File: src/rtl/tt_um_hoene_protocol_frame.sv
// ============================================================================
// Module   : tt_um_hoene_protocol_frame
// Brief    : Serial frame decoder: length byte, payload bytes and XOR checksum.
// Revision : 1.0 - initial release
// ============================================================================
`default_nettype none
`timescale 1ns/1ps

module tt_um_hoene_protocol_frame #(
    parameter int MAX_LEN = 64
) (
    input  logic       clk,
    input  logic       rst_n,
    input  logic       in_insync,
    input  logic       in_data,
    input  logic       in_clk,
    output logic [7:0] byte_data,
    output logic       byte_valid,
    output logic [7:0] frame_len,
    output logic       frame_start,
    output logic       frame_end,
    output logic       frame_error,
    output logic       busy
);

    localparam logic [7:0] C_MAX_LEN = MAX_LEN[7:0];

    typedef enum logic [2:0] {
        S_IDLE    = 3'd0,
        S_LEN     = 3'd1,
        S_PAYLOAD = 3'd2,
        S_CHECK   = 3'd3,
        S_DONE    = 3'd4
    } state_t;

    state_t     r_state, w_state;
    logic [2:0] r_bit_cnt, w_bit_cnt;
    logic [7:0] r_byte_cnt, w_byte_cnt;
    // Only the low seven bits of the shift register ever feed a completed byte.
    logic [6:0] r_shift, w_shift;
    logic [7:0] r_xor, w_xor;
    logic       r_armed, w_armed;
    logic [7:0] r_byte_data, w_byte_data;
    logic [7:0] r_frame_len, w_frame_len;
    logic       r_byte_valid, w_byte_valid;
    logic       r_frame_start, w_frame_start;
    logic       r_frame_end, w_frame_end;
    logic       r_frame_error, w_frame_error;
    logic       r_busy, w_busy;

    logic [7:0] w_byte;
    logic       w_last_bit;
    logic       w_in_frame;

    assign w_byte     = {r_shift, in_data};
    assign w_last_bit = (r_bit_cnt == 3'd7);
    assign w_in_frame = (r_state == S_LEN) || (r_state == S_PAYLOAD) || (r_state == S_CHECK);

    always_ff @(posedge clk) begin
        if (!rst_n) begin
            r_state       <= S_IDLE;
            r_bit_cnt     <= 3'd0;
            r_byte_cnt    <= 8'd0;
            r_shift       <= 7'd0;
            r_xor         <= 8'd0;
            r_armed       <= 1'b0;
            r_byte_data   <= 8'd0;
            r_frame_len   <= 8'd0;
            r_byte_valid  <= 1'b0;
            r_frame_start <= 1'b0;
            r_frame_end   <= 1'b0;
            r_frame_error <= 1'b0;
            r_busy        <= 1'b0;
        end else begin
            r_state       <= w_state;
            r_bit_cnt     <= w_bit_cnt;
            r_byte_cnt    <= w_byte_cnt;
            r_shift       <= w_shift;
            r_xor         <= w_xor;
            r_armed       <= w_armed;
            r_byte_data   <= w_byte_data;
            r_frame_len   <= w_frame_len;
            r_byte_valid  <= w_byte_valid;
            r_frame_start <= w_frame_start;
            r_frame_end   <= w_frame_end;
            r_frame_error <= w_frame_error;
            r_busy        <= w_busy;
        end
    end

    always_comb begin
        w_state       = r_state;
        w_bit_cnt     = r_bit_cnt;
        w_byte_cnt    = r_byte_cnt;
        w_shift       = r_shift;
        w_xor         = r_xor;
        w_armed       = r_armed;
        w_byte_data   = r_byte_data;
        w_frame_len   = r_frame_len;
        w_byte_valid  = 1'b0;
        w_frame_start = 1'b0;
        w_frame_end   = 1'b0;
        w_frame_error = 1'b0;

        if (!in_insync) begin
            // A low sync flag also arms IDLE, so a frame always needs a fresh sync rise.
            w_state       = S_IDLE;
            w_bit_cnt     = 3'd0;
            w_armed       = 1'b1;
            w_frame_error = w_in_frame;
        end else if (in_clk) begin
            case (r_state)
                S_IDLE: begin
                    if (r_armed) begin
                        w_state = S_LEN;
                        w_armed = 1'b0;
                    end
                end
                S_LEN, S_PAYLOAD, S_CHECK: begin
                    w_shift   = w_byte[6:0];
                    w_bit_cnt = r_bit_cnt + 3'd1;
                    if (w_last_bit) begin
                        if (r_state == S_LEN) begin
                            if ((w_byte == 8'd0) || (w_byte > C_MAX_LEN)) begin
                                w_frame_error = 1'b1;
                                w_state       = S_DONE;
                            end else begin
                                w_frame_len   = w_byte;
                                w_frame_start = 1'b1;
                                w_byte_cnt    = w_byte;
                                w_xor         = 8'd0;
                                w_state       = S_PAYLOAD;
                            end
                        end else if (r_state == S_PAYLOAD) begin
                            w_byte_data  = w_byte;
                            w_byte_valid = 1'b1;
                            w_xor        = r_xor ^ w_byte;
                            w_byte_cnt   = r_byte_cnt - 8'd1;
                            if (r_byte_cnt == 8'd1) begin
                                w_state = S_CHECK;
                            end
                        end else begin
                            w_frame_end   = (w_byte == r_xor);
                            w_frame_error = (w_byte != r_xor);
                            w_state       = S_DONE;
                        end
                    end
                end
                default: begin
                end
            endcase
        end

        w_busy = (w_state == S_LEN) || (w_state == S_PAYLOAD) || (w_state == S_CHECK);
    end

    assign byte_data   = r_byte_data;
    assign byte_valid  = r_byte_valid;
    assign frame_len   = r_frame_len;
    assign frame_start = r_frame_start;
    assign frame_end   = r_frame_end;
    assign frame_error = r_frame_error;
    assign busy        = r_busy;

endmodule

`default_nettype wire

File: config.mk
export PLATFORM = ihp-sg13g2
export DESIGN_NAME = tt_um_hoene_protocol_frame
export DESIGN_NICKNAME = d
export VERILOG_FILES = /design/src/rtl/tt_um_hoene_protocol_frame.sv
export SDC_FILE = /design/constraint.sdc
export NUM_CORES = 1
export LEC_CHECK = 0
export CAP_MARGIN = 5
export CORE_MARGIN = 22
export CORE_UTILIZATION = 60
export DETAILED_ROUTE_END_ITERATION = 8
export DONT_BUFFER_PORTS = 1
export PLACE_DENSITY = 0.79
export REMOVE_ABC_BUFFERS = 1
export SLEW_MARGIN = 10
export SYNTH_ARGS = -nofsm -noshare
export SYNTH_HDL_FRONTEND = slang
export SYNTH_SLANG_ARGS = --single-unit
export TNS_END_PERCENT = 10
File: constraint.sdc
create_clock -name clk -period 1.6 [get_ports clk]
set_input_delay 0.08 -clock clk [delete_from_list [all_inputs] [get_ports clk]]
set_output_delay 0.08 -clock clk [all_outputs]
set_load 0.02 [all_outputs]
==> flow_summary.json, run 1 <==
{
  "post_drt_wl_per_cell_um": 24.0,
  "drtAntennaViolNets": 0,
  "clockRootBuffer": "buf_4",
  "path_class": "reg -> reg",
  "preCtsSetupSlack_ns": 0.211,
  "synthXorXnorAreaFrac_pct": 1.45,
  "track_usage_pct": 7.18,
  "globalplace.congestion": 0.481,
  "die-area_mm2": 0.0183,
  "drive_gt1_share_pct": 4.97,
  "setup_viol": 0,
  "final_nets": 384,
  "fmax_mhz": 700,
  "avgSynthCellArea_um2": 16.3,
  "worstPathRequired_ns": 1.72,
  "period_minus_slack_ns": 1.43,
  "synthMuxAreaShare_pct": 5.78,
  "synth-compound-area-share_pct": 11.2,
  "netlist_area_mm2": 0.00502,
  "grt_first_pass_wirelength_um": 14300,
  "drv_fanout": 0,
  "clkLatencyLatePin_ns": 0.24,
  "rrSetupSlack_ns": 0.17,
  "relSlewSlack_pct": 87.7,
  "grt_pass1_vias": 2264,
  "synth_most_common_cell": "dfrbpq_1",
  "synthCells": 307,
  "overflow": 0,
  "grt_max_degree": 23,
  "hold_class": "in -> reg",
  "ys_seq_area_share_pct": 49.8,
  "crit_path_start": "r_shift[0]",
  "cts_buffer_depth": 2,
  "num_rows": 24,
  "synth_flop_cell": "dfrbpq_1",
  "avgViaCountPerCell": 6.07,
  "period_share_pct": 89.2,
  "totalWireLength_um": 9160,
  "num_vias": 2320,
  "tns_ns": 0,
  "ys_ff_latch": 51,
  "io_buffers": 0,
  "final-instance-count-excl-fill": 382,
  "yosys.area_share.simple_pct": 26.1,
  "rsz0062_at_grt": "no",
  "dp.final_hpwl_um": 6740,
  "rr_startpoint": "r_shift[0]",
  "yosys.area.top_type": "dfrbpq_1",
  "drcViolationCount": 0,
  "synth.top_cell.area_share_pct": 49.8,
  "rr_endpoint": "r_xor[1]",
  "p_leak_nw": 192,
  "start_util_pct": 60.7,
  "cts_tree": "done",
  "cts.sinks": 51,
  "cp-start-kind": "flip-flop",
  "power_w": 0.00228,
  "first_pass_iters": 4,
  "hold_path_startpoint": "rst_n",
  "dpl.cell_count": 360,
  "status": "completed",
  "coreArea_mm2": 0.00827,
  "synth_comb_area_leader": "simple AND/OR/NAND/NOR gates",
  "cp_max_fo": 7,
  "cts.reportedPaths.clkPinSlew_ns": 0.05,
  "synth_area_leaders": "dfrbpq_1, mux2_1, a21oi_1",
  "maxCapViolCount": 0,
  "numCtsBuffers": 9,
  "ys_warn_count": 1,
  "cts_htree_levels": 3,
  "taps": 0,
  "design_area_mm2": 0.00559,
  "tightest_slew_ns": 0.308,
  "endpoint_kind": "flip-flop",
  "io_pins": 26,
  "antenna_cells": 0,
  "fp.dieH_um": 135,
  "worst_slack_ns": 0.172,
  "fin_worst_skew_ns": 0.00637,
  "pwr_density_cell_mw_per_mm2": 408,
  "nFillCells": 410,
  "drt_iter0_drc": 115,
  "drv_slew": 0,
  "die_w_um": 135,
  "cts_setup_buffers": 0,
  "hold_end": "byte_data[2]",
  "ir_drop_mv": 2.71,
  "area_delta_synth_final_pct": 11.5,
  "placed_cell_area_mm2": 0.00533,
  "antenna_found_initial": 0,
  "final_hold_viol_count": 0,
  "ys_types": 35,
  "whs_path_depth": 2,
  "reg2reg_depth": 7,
  "yosys-top-cells-count": "dfrbpq_1, nand2_1, a21oi_1",
  "worstPathArrival_ns": 1.55
}
-- how the worst max path moves through the flow --
| stage | to | slack [ns] |
|---|---|---|
| floorplan | frame_len[0] | 0.05 |
| global placement | r_byte_cnt[6] | 0.25 |
| detailed placement | r_xor[7] | 0.21 |
| CTS | r_xor[7] | 0.20 |
| global route | r_xor[3] | 0.08 |
| finish | r_xor[1] | 0.17 |
-- power breakdown --
group	total (W)	internal (W)	switching (W)
clock	0.000498	0.000217	0.000281
sequential	0.00172	0.00172	0.00000198
combinational	0.0000646	0.0000214	0.0000432
total	0.00228	0.00196	0.000326
-- registers in the layout (all words and copies together) (netlist names) --
name and cells:
r_byte_cnt 8, r_shift 7, r_xor 8, frame_end 1, frame_start 1, r_bit_cnt 3
byte_data 8, frame_len 8, r_state 3, byte_valid 1, frame_error 1, r_armed 1
busy 1
-- placed cells by master (no fill, tap or decap), drive strengths merged --
cell	n
and3	3
dfrbpq	51
nor4	9
xnor2	3
or2	2
dlygate4sd3	5
o21ai	22
and2	17
or4	2
a21oi	30
nand3b	1
a22oi	3
nand2	32
buf	35
xor2	2
nand2b	17
nor2b	15
a221oi	3
nor3	10
nand4	4
nand3	8
or3	1
nor2	23
a21o	1
inv	16
tiehi	51
mux2	16
-- per-layer routing --
metal	GRT usage, %	vias up	wire length, um
Metal2	19.2	1058	4830
Metal1	-	1182	-
Metal4	0	0	379
Metal3	10.6	80	3950
Metal5	0	-	0
-- cells by family after synthesis --
group                     Yosys count
buffers and inverters              31
AOI/OAI and AO/OA                  59
muxes                              16
and+or+nand+nor                   144
DFF                                51
other                               1
xor gates and xnor gates            5
-- cell type report --
type	count	area, um^2	area share (%)
Tie cell	51	370	6.62
Multi-Input combinational cell	224	2230	39.9
Clock inverter	5	27.2	0.487
Inverter	11	59.9	1.07
Sequential cell	51	2500	44.7
Clock buffer	9	131	2.34
Timing Repair Buffer	31	274	4.90
-- worst max-delay path, cell delays in order, from the launching register on --
cell	delay (ns)
dfrbpq_1	0.23
or4_1	0.26
nor4_2	0.17
a221oi_1	0.09
nand2b_2	0.20
buf_1	0.14
o21ai_1	0.13
a21oi_1	0.08
-- what timing repair did --
action                     CTS  global route
hold buffers                 4             1
hold endpoints to repair    27             1
resized for setup            0             0
setup endpoints to repair    0             0
-- metrics by stage --
step / hold slack, ns / utilization [%]
global placement: 0.163 / 64.5
floorplan: 0.155 / -
global route: 0.00304 / 67.6
finish: 0.0185 / 67.6
detailed placement: 0.169 / 64.5
CTS: 0.00669 / 67.1
No activity file was read; power rests on OpenSTA's default activity.
==> run 2, diff against run 1 <==
Settings changed: ABC_AREA set to 1, CAP_MARGIN 5 to 20.
==> flow_summary.json, run 2 <==
{
  "synth_area_leaders": "dfrbpq_1, nand2_1, a21oi_1",
  "cts_buffer_depth": 2,
  "endpoint_kind": "flip-flop",
  "fin_worst_skew_ns": 0.00722,
  "synth_most_common_cell": "nand2_1",
  "grt_first_pass_wirelength_um": 14000,
  "ys_seq_area_share_pct": 50.0,
  "period_share_pct": 91.5,
  "io_pins": 26,
  "tns_ns": 0,
  "slowest_delay_ns": 0.38,
  "synthCells": 336,
  "cts.reportedPaths.clkPinSlew_ns": 0.05,
  "taps": 0,
  "start_util_pct": 63.4,
  "path_class": "reg -> reg",
  "drtAntennaViolNets": 0,
  "num_vias": 2348,
  "synth_flop_cell": "dfrbpq_1",
  "ys_types": 29,
  "drive_gt1_share_pct": 11.2,
  "crit_slowest_cell": "dlygate4sd3_1",
  "drv_slew": 0,
  "coreArea_mm2": 0.00789,
  "ys_ff_latch": 51,
  "avgSynthCellArea_um2": 14.9,
  "fmax_mhz": 683,
  "fp.dieH_um": 135,
  "die-area_mm2": 0.0183,
  "numCtsBuffers": 9,
  "rsz0062_at_grt": "no",
  "cts_htree_levels": 3,
  "netlist_area_mm2": 0.00500,
  "p_leak_nw": 171,
  "period_minus_slack_ns": 1.46,
  "final_common_cell": "nand2_1",
  "hold_path_startpoint": "in_insync",
  "worstPathArrival_ns": 1.58,
  "hold_class": "in -> reg",
  "avgViaCountPerCell": 5.60,
  "drt_iter0_drc": 126,
  "post_cts_resized": 0,
  "cts.sinks": 51,
  "cp_max_fo": 6,
  "ys_warn_count": 1,
  "final-instance-count-excl-fill": 419,
  "overflow": 0,
  "rr_endpoint": "frame_len[0]",
  "final_nets": 421,
  "rr_startpoint": "r_shift[1]",
  "die_w_um": 135,
  "globalplace.congestion": 0.479,
  "ir_drop_mv": 5.30,
  "layout.cells.most_common_list": "nand2_1, dfrbpq_1, tiehi, inv_1, a21oi_1",
  "clkLatencyLatePin_ns": 0.23,
  "drv_fanout": 0,
  "status": "completed",
  "hold_end": "r_bit_cnt[1]",
  "relSlewSlack_pct": 91.0,
  "worst_slack_ns": 0.137,
  "clockRootBuffer": "buf_4",
  "dpl.cell_count": 390,
  "tightest_slew_ns": 0.227,
  "area_delta_synth_final_pct": 13.0,
  "synth.top_cell.area_share_pct": 50.0,
  "dp.final_hpwl_um": 6470,
  "reg2reg_depth": 8,
  "drcViolationCount": 0,
  "grt_max_degree": 38,
  "antenna_found_initial": 0,
  "worstPathRequired_ns": 1.71,
  "preCtsSetupSlack_ns": 0.191,
  "antenna_cells": 0,
  "io_buffers": 0,
  "post_drt_wl_per_cell_um": 21.4,
  "grt_pass1_vias": 2256,
  "num_rows": 23,
  "setup_viol": 0,
  "path_cells": "nor2_2, nand2_1, o21ai_1, nand2_1, nor2b_2, o21ai_1, a21oi_1, dlygate4sd3_1",
  "rrSetupSlack_ns": 0.14,
  "fin_util_pct": 71.6,
  "maxCapViolCount": 0,
  "cts_tree": "done",
  "first_pass_iters": 4,
  "cp-start-kind": "flip-flop",
  "track_usage_pct": 6.81,
  "whs_path_depth": 2,
  "pwr_density_cell_mw_per_mm2": 409,
  "final_hold_viol_count": 0,
  "totalWireLength_um": 8960,
  "yosys-top-cells-count": "nand2_1, dfrbpq_1, inv_1",
  "yosys.area.top_type": "dfrbpq_1"
}
run 2: changes by cell type in the layout (fill, tap and decap cells not counted), sizes merged, moves of 16 or more:
cell | before | now
and2 | 17 | 1
inv | 16 | 47
mux2 | 16 | 0
nand2 | 32 | 56
nand2b | 17 | 1
nor2 | 23 | 54
run 2: report_power, final:
part,total (W),switching (W),internal (W)
clock,0.000500,0.000283,0.000217
combinational,0.0000815,0.0000578,0.0000236
sequential,0.00173,0.00000359,0.00172
total,0.00231,0.000344,0.00196
run 2: timing repair:
action	4_1_cts	5_1_grt
setup buffers	0	4
endpoints found under the hold margin	40	0
endpoints found under the setup margin	0	1
hold buffers	5	0
run 2: worst max-delay path: cells and delay by family (launching register included):
family	cells	cell delay [ns]
DFF	1	0.25
and+or+nand+nor	4	0.40
AOI/OAI and AO/OA	3	0.32
buffers and inverters	1	0.38
run 2: worst max-delay path by stage:
stage | startpoint | end | slack (ns) | depth (start not counted)
3_3_place_gp | r_shift[1] | r_byte_cnt[6] | 0.21 | 10
2_1_floorplan | r_state[0] | r_byte_cnt[0] | 0.19 | 8
3_5_place_dp | r_shift[1] | r_byte_cnt[6] | 0.19 | 10
6_report | r_shift[1] | frame_len[0] | 0.14 | 8
4_1_cts | r_shift[1] | frame_len[0] | 0.09 | 8
5_1_grt | r_shift[1] | frame_len[0] | 0.02 | 8
run 2: logic make-up (layout without fill, tap and decap cells):
kind of cell,after synthesis,count (layout),synth area share (%)
other,1,51,0.145
XOR/XNOR,9,9,2.61
flip-flops,51,51,50.0
buffers and inverters,57,90,8.57
AND/OR/NAND/NOR,155,155,27.2
AO/OA/AOI/OAI,63,63,11.4
run 2: area by class of cell:
cell class,count,area [um^2]
Timing Repair Buffer,34,308
Clock buffer,9,131
Inverter,42,250
Multi-Input combinational cell,227,2060
Tie cell,51,370
Fill cell,359,2240
Sequential cell,51,2500
Clock inverter,5,27.2
run 2: metal layers:
metal / global-route usage [%] / routed length (um) / up-vias
Metal2: 18.3 / 4910 / 1036
Metal1: - / - / 1237
Metal4: 0 / 304 / 4
Metal3: 10.0 / 3720 / 71
Metal5: 0 / 16 / -
run 2: through the flow:
| stage | power, W | instance area (um^2) | hold slack (ns) |
|---|---|---|---|
| after global routing | 0.00236 | 5650 | 0.0115 |
| final | 0.00231 | 5650 | 0.0256 |
| after global placement | 0.00181 | 5340 | 0.161 |
| after CTS | 0.00231 | 5580 | 0.0157 |
| after floorplan | 0.00180 | 5180 | 0.156 |
| after detailed placement | 0.00181 | 5340 | 0.171 |
==> run 3, diff against run 2 <==
Settings changed: PLACE_DENSITY 0.79 to 0.78.
==> flow_summary.json, run 3 (same netlist as run 2, synthesis figures left out) <==
{
  "status": "completed",
  "post_drt_wl_per_cell_um": 20.3,
  "final_hold_viol_count": 0,
  "rrSetupSlack_ns": 0.12,
  "worstPathArrival_ns": 1.60,
  "p_leak_nw": 163,
  "cts_htree_levels": 3,
  "dp.final_hpwl_um": 6280,
  "die-area_mm2": 0.0183,
  "maxCapViolCount": 0,
  "post_cts_resized": 0,
  "grt_pass1_vias": 2177,
  "globalplace.congestion": 0.480,
  "first_pass_iters": 4,
  "drv_fanout": 0,
  "endpoint_kind": "flip-flop",
  "drtAntennaViolNets": 0,
  "start_util_pct": 63.4,
  "whs_path_depth": 2,
  "drt_iter0_drc": 162,
  "num_vias": 2290,
  "cts.sinks": 51,
  "taps": 0,
  "numCtsBuffers": 9,
  "hold_end": "r_state[2]",
  "path_class": "reg -> reg",
  "final_nets": 422,
  "num_rows": 23,
  "cp_max_fo": 8,
  "preCtsSetupSlack_ns": 0.147,
  "track_usage_pct": 6.56,
  "worst_slack_ns": 0.116,
  "hold_path_startpoint": "in_insync",
  "area_delta_synth_final_pct": 13.0,
  "die_w_um": 135,
  "cp-start-kind": "flip-flop",
  "pwr_density_cell_mw_per_mm2": 408,
  "final_common_cell": "nand2_1",
  "period_share_pct": 92.8,
  "clkLatencyLatePin_ns": 0.23,
  "drv_slew": 0,
  "drcViolationCount": 0,
  "relSlewSlack_pct": 90.7,
  "setup_viol": 0,
  "tns_ns": 0,
  "cts_tree": "done",
  "rr_startpoint": "r_shift[1]",
  "crit_slowest_cell": "dfrbpq_1",
  "ir_drop_mv": 3.73,
  "antenna_cells": 0,
  "grt_max_degree": 41,
  "cp_top_family": "simple AND/OR/NAND/NOR gates",
  "power_w": 0.00230,
  "period_minus_slack_ns": 1.48,
  "io_buffers": 0,
  "path_cells": "nor2_2, nand2_1, o21ai_1, nand3_1, nand2_2, buf_1, buf_1, nand4_1, nand2_1, nor2_2",
  "totalWireLength_um": 8530,
  "slowest_delay_ns": 0.26,
  "clockRootBuffer": "buf_4",
  "fmax_mhz": 674,
  "hold_class": "in -> reg",
  "tightest_slew_ns": 0.232,
  "cp.buffers_inverters": 2,
  "fp.dieH_um": 135,
  "coreArea_mm2": 0.00789,
  "drive_gt1_share_pct": 11.2,
  "cts_buffer_depth": 2,
  "reg2reg_depth": 10,
  "overflow": 0,
  "avgViaCountPerCell": 5.45,
  "rr_endpoint": "r_xor[4]",
  "worstPathRequired_ns": 1.72,
  "rsz0062_at_grt": "no",
  "antenna_found_initial": 0,
  "nFillCells": 381,
  "io_pins": 26,
  "layout.cells.most_common_list": "nand2_1, dfrbpq_1, tiehi, inv_1, a21oi_1",
  "fin_worst_skew_ns": 0.00643,
  "grt_first_pass_wirelength_um": 13200,
  "cts.reportedPaths.clkPinSlew_ns": 0.05
}
## run 3: cell count changes in the layout (fill, tap and decap cells not counted), sizes merged
cell and change:
buf +1
## run 3: routing by layer
layer | GRT usage, % | up-vias | wire length (um)
Metal5 | 0 | - | 3
Metal4 | 0 | 2 | 170
Metal3 | 9.78 | 35 | 3650
Metal2 | 17.4 | 1007 | 4700
Metal1 | - | 1246 | -
## run 3: final cells by class
cell class / count / area (um^2) / area share [%]
Multi-Input combinational cell: 227 / 2060 / 36.5
Tie cell: 51 / 370 / 6.56
Timing Repair Buffer: 35 / 305 / 5.40
Inverter: 42 / 250 / 4.44
Clock inverter: 5 / 27.2 / 0.482
Clock buffer: 9 / 131 / 2.31
Sequential cell: 51 / 2500 / 44.3
## run 3: metrics by stage
stage               util, %  hold slack, ns  cells  instance area, um^2
CTS                    70.4         0.00577    407                 5550
global route           71.6         0.00206    420                 5640
global placement       67.3           0.160    388                 5310
detailed placement     67.3           0.163    388                 5310
finish                 71.6          0.0168    420                 5640
floorplan                 -           0.156    371                 5180
## run 3: where the power goes
part           internal, W  total (W)  switching, W
Clock             0.000217   0.000499      0.000282
Sequential         0.00172    0.00173    0.00000349
Combinational    0.0000240  0.0000795     0.0000554
## run 3: worst max-delay path by stage
stage                       startpoint       endpoint  slack [ns]  depth (start not counted)
after floorplan             r_state[0]  r_byte_cnt[0]        0.19                          8
after global placement      r_shift[1]       r_xor[6]        0.19                         10
after detailed placement    r_shift[1]       r_xor[6]        0.15                         10
after CTS                 r_bit_cnt[0]   frame_len[0]        0.05                          7
after global routing        r_shift[1]       r_xor[6]       0.002                         10
final                       r_shift[1]       r_xor[4]        0.12                         10
## run 3: what timing repair did
action / in CTS / in global routing
endpoints found under the hold margin: 44 / 0
setup buffers: 0 / 6
setup endpoints to repair: 0 / 1
hold buffers: 5 / 0
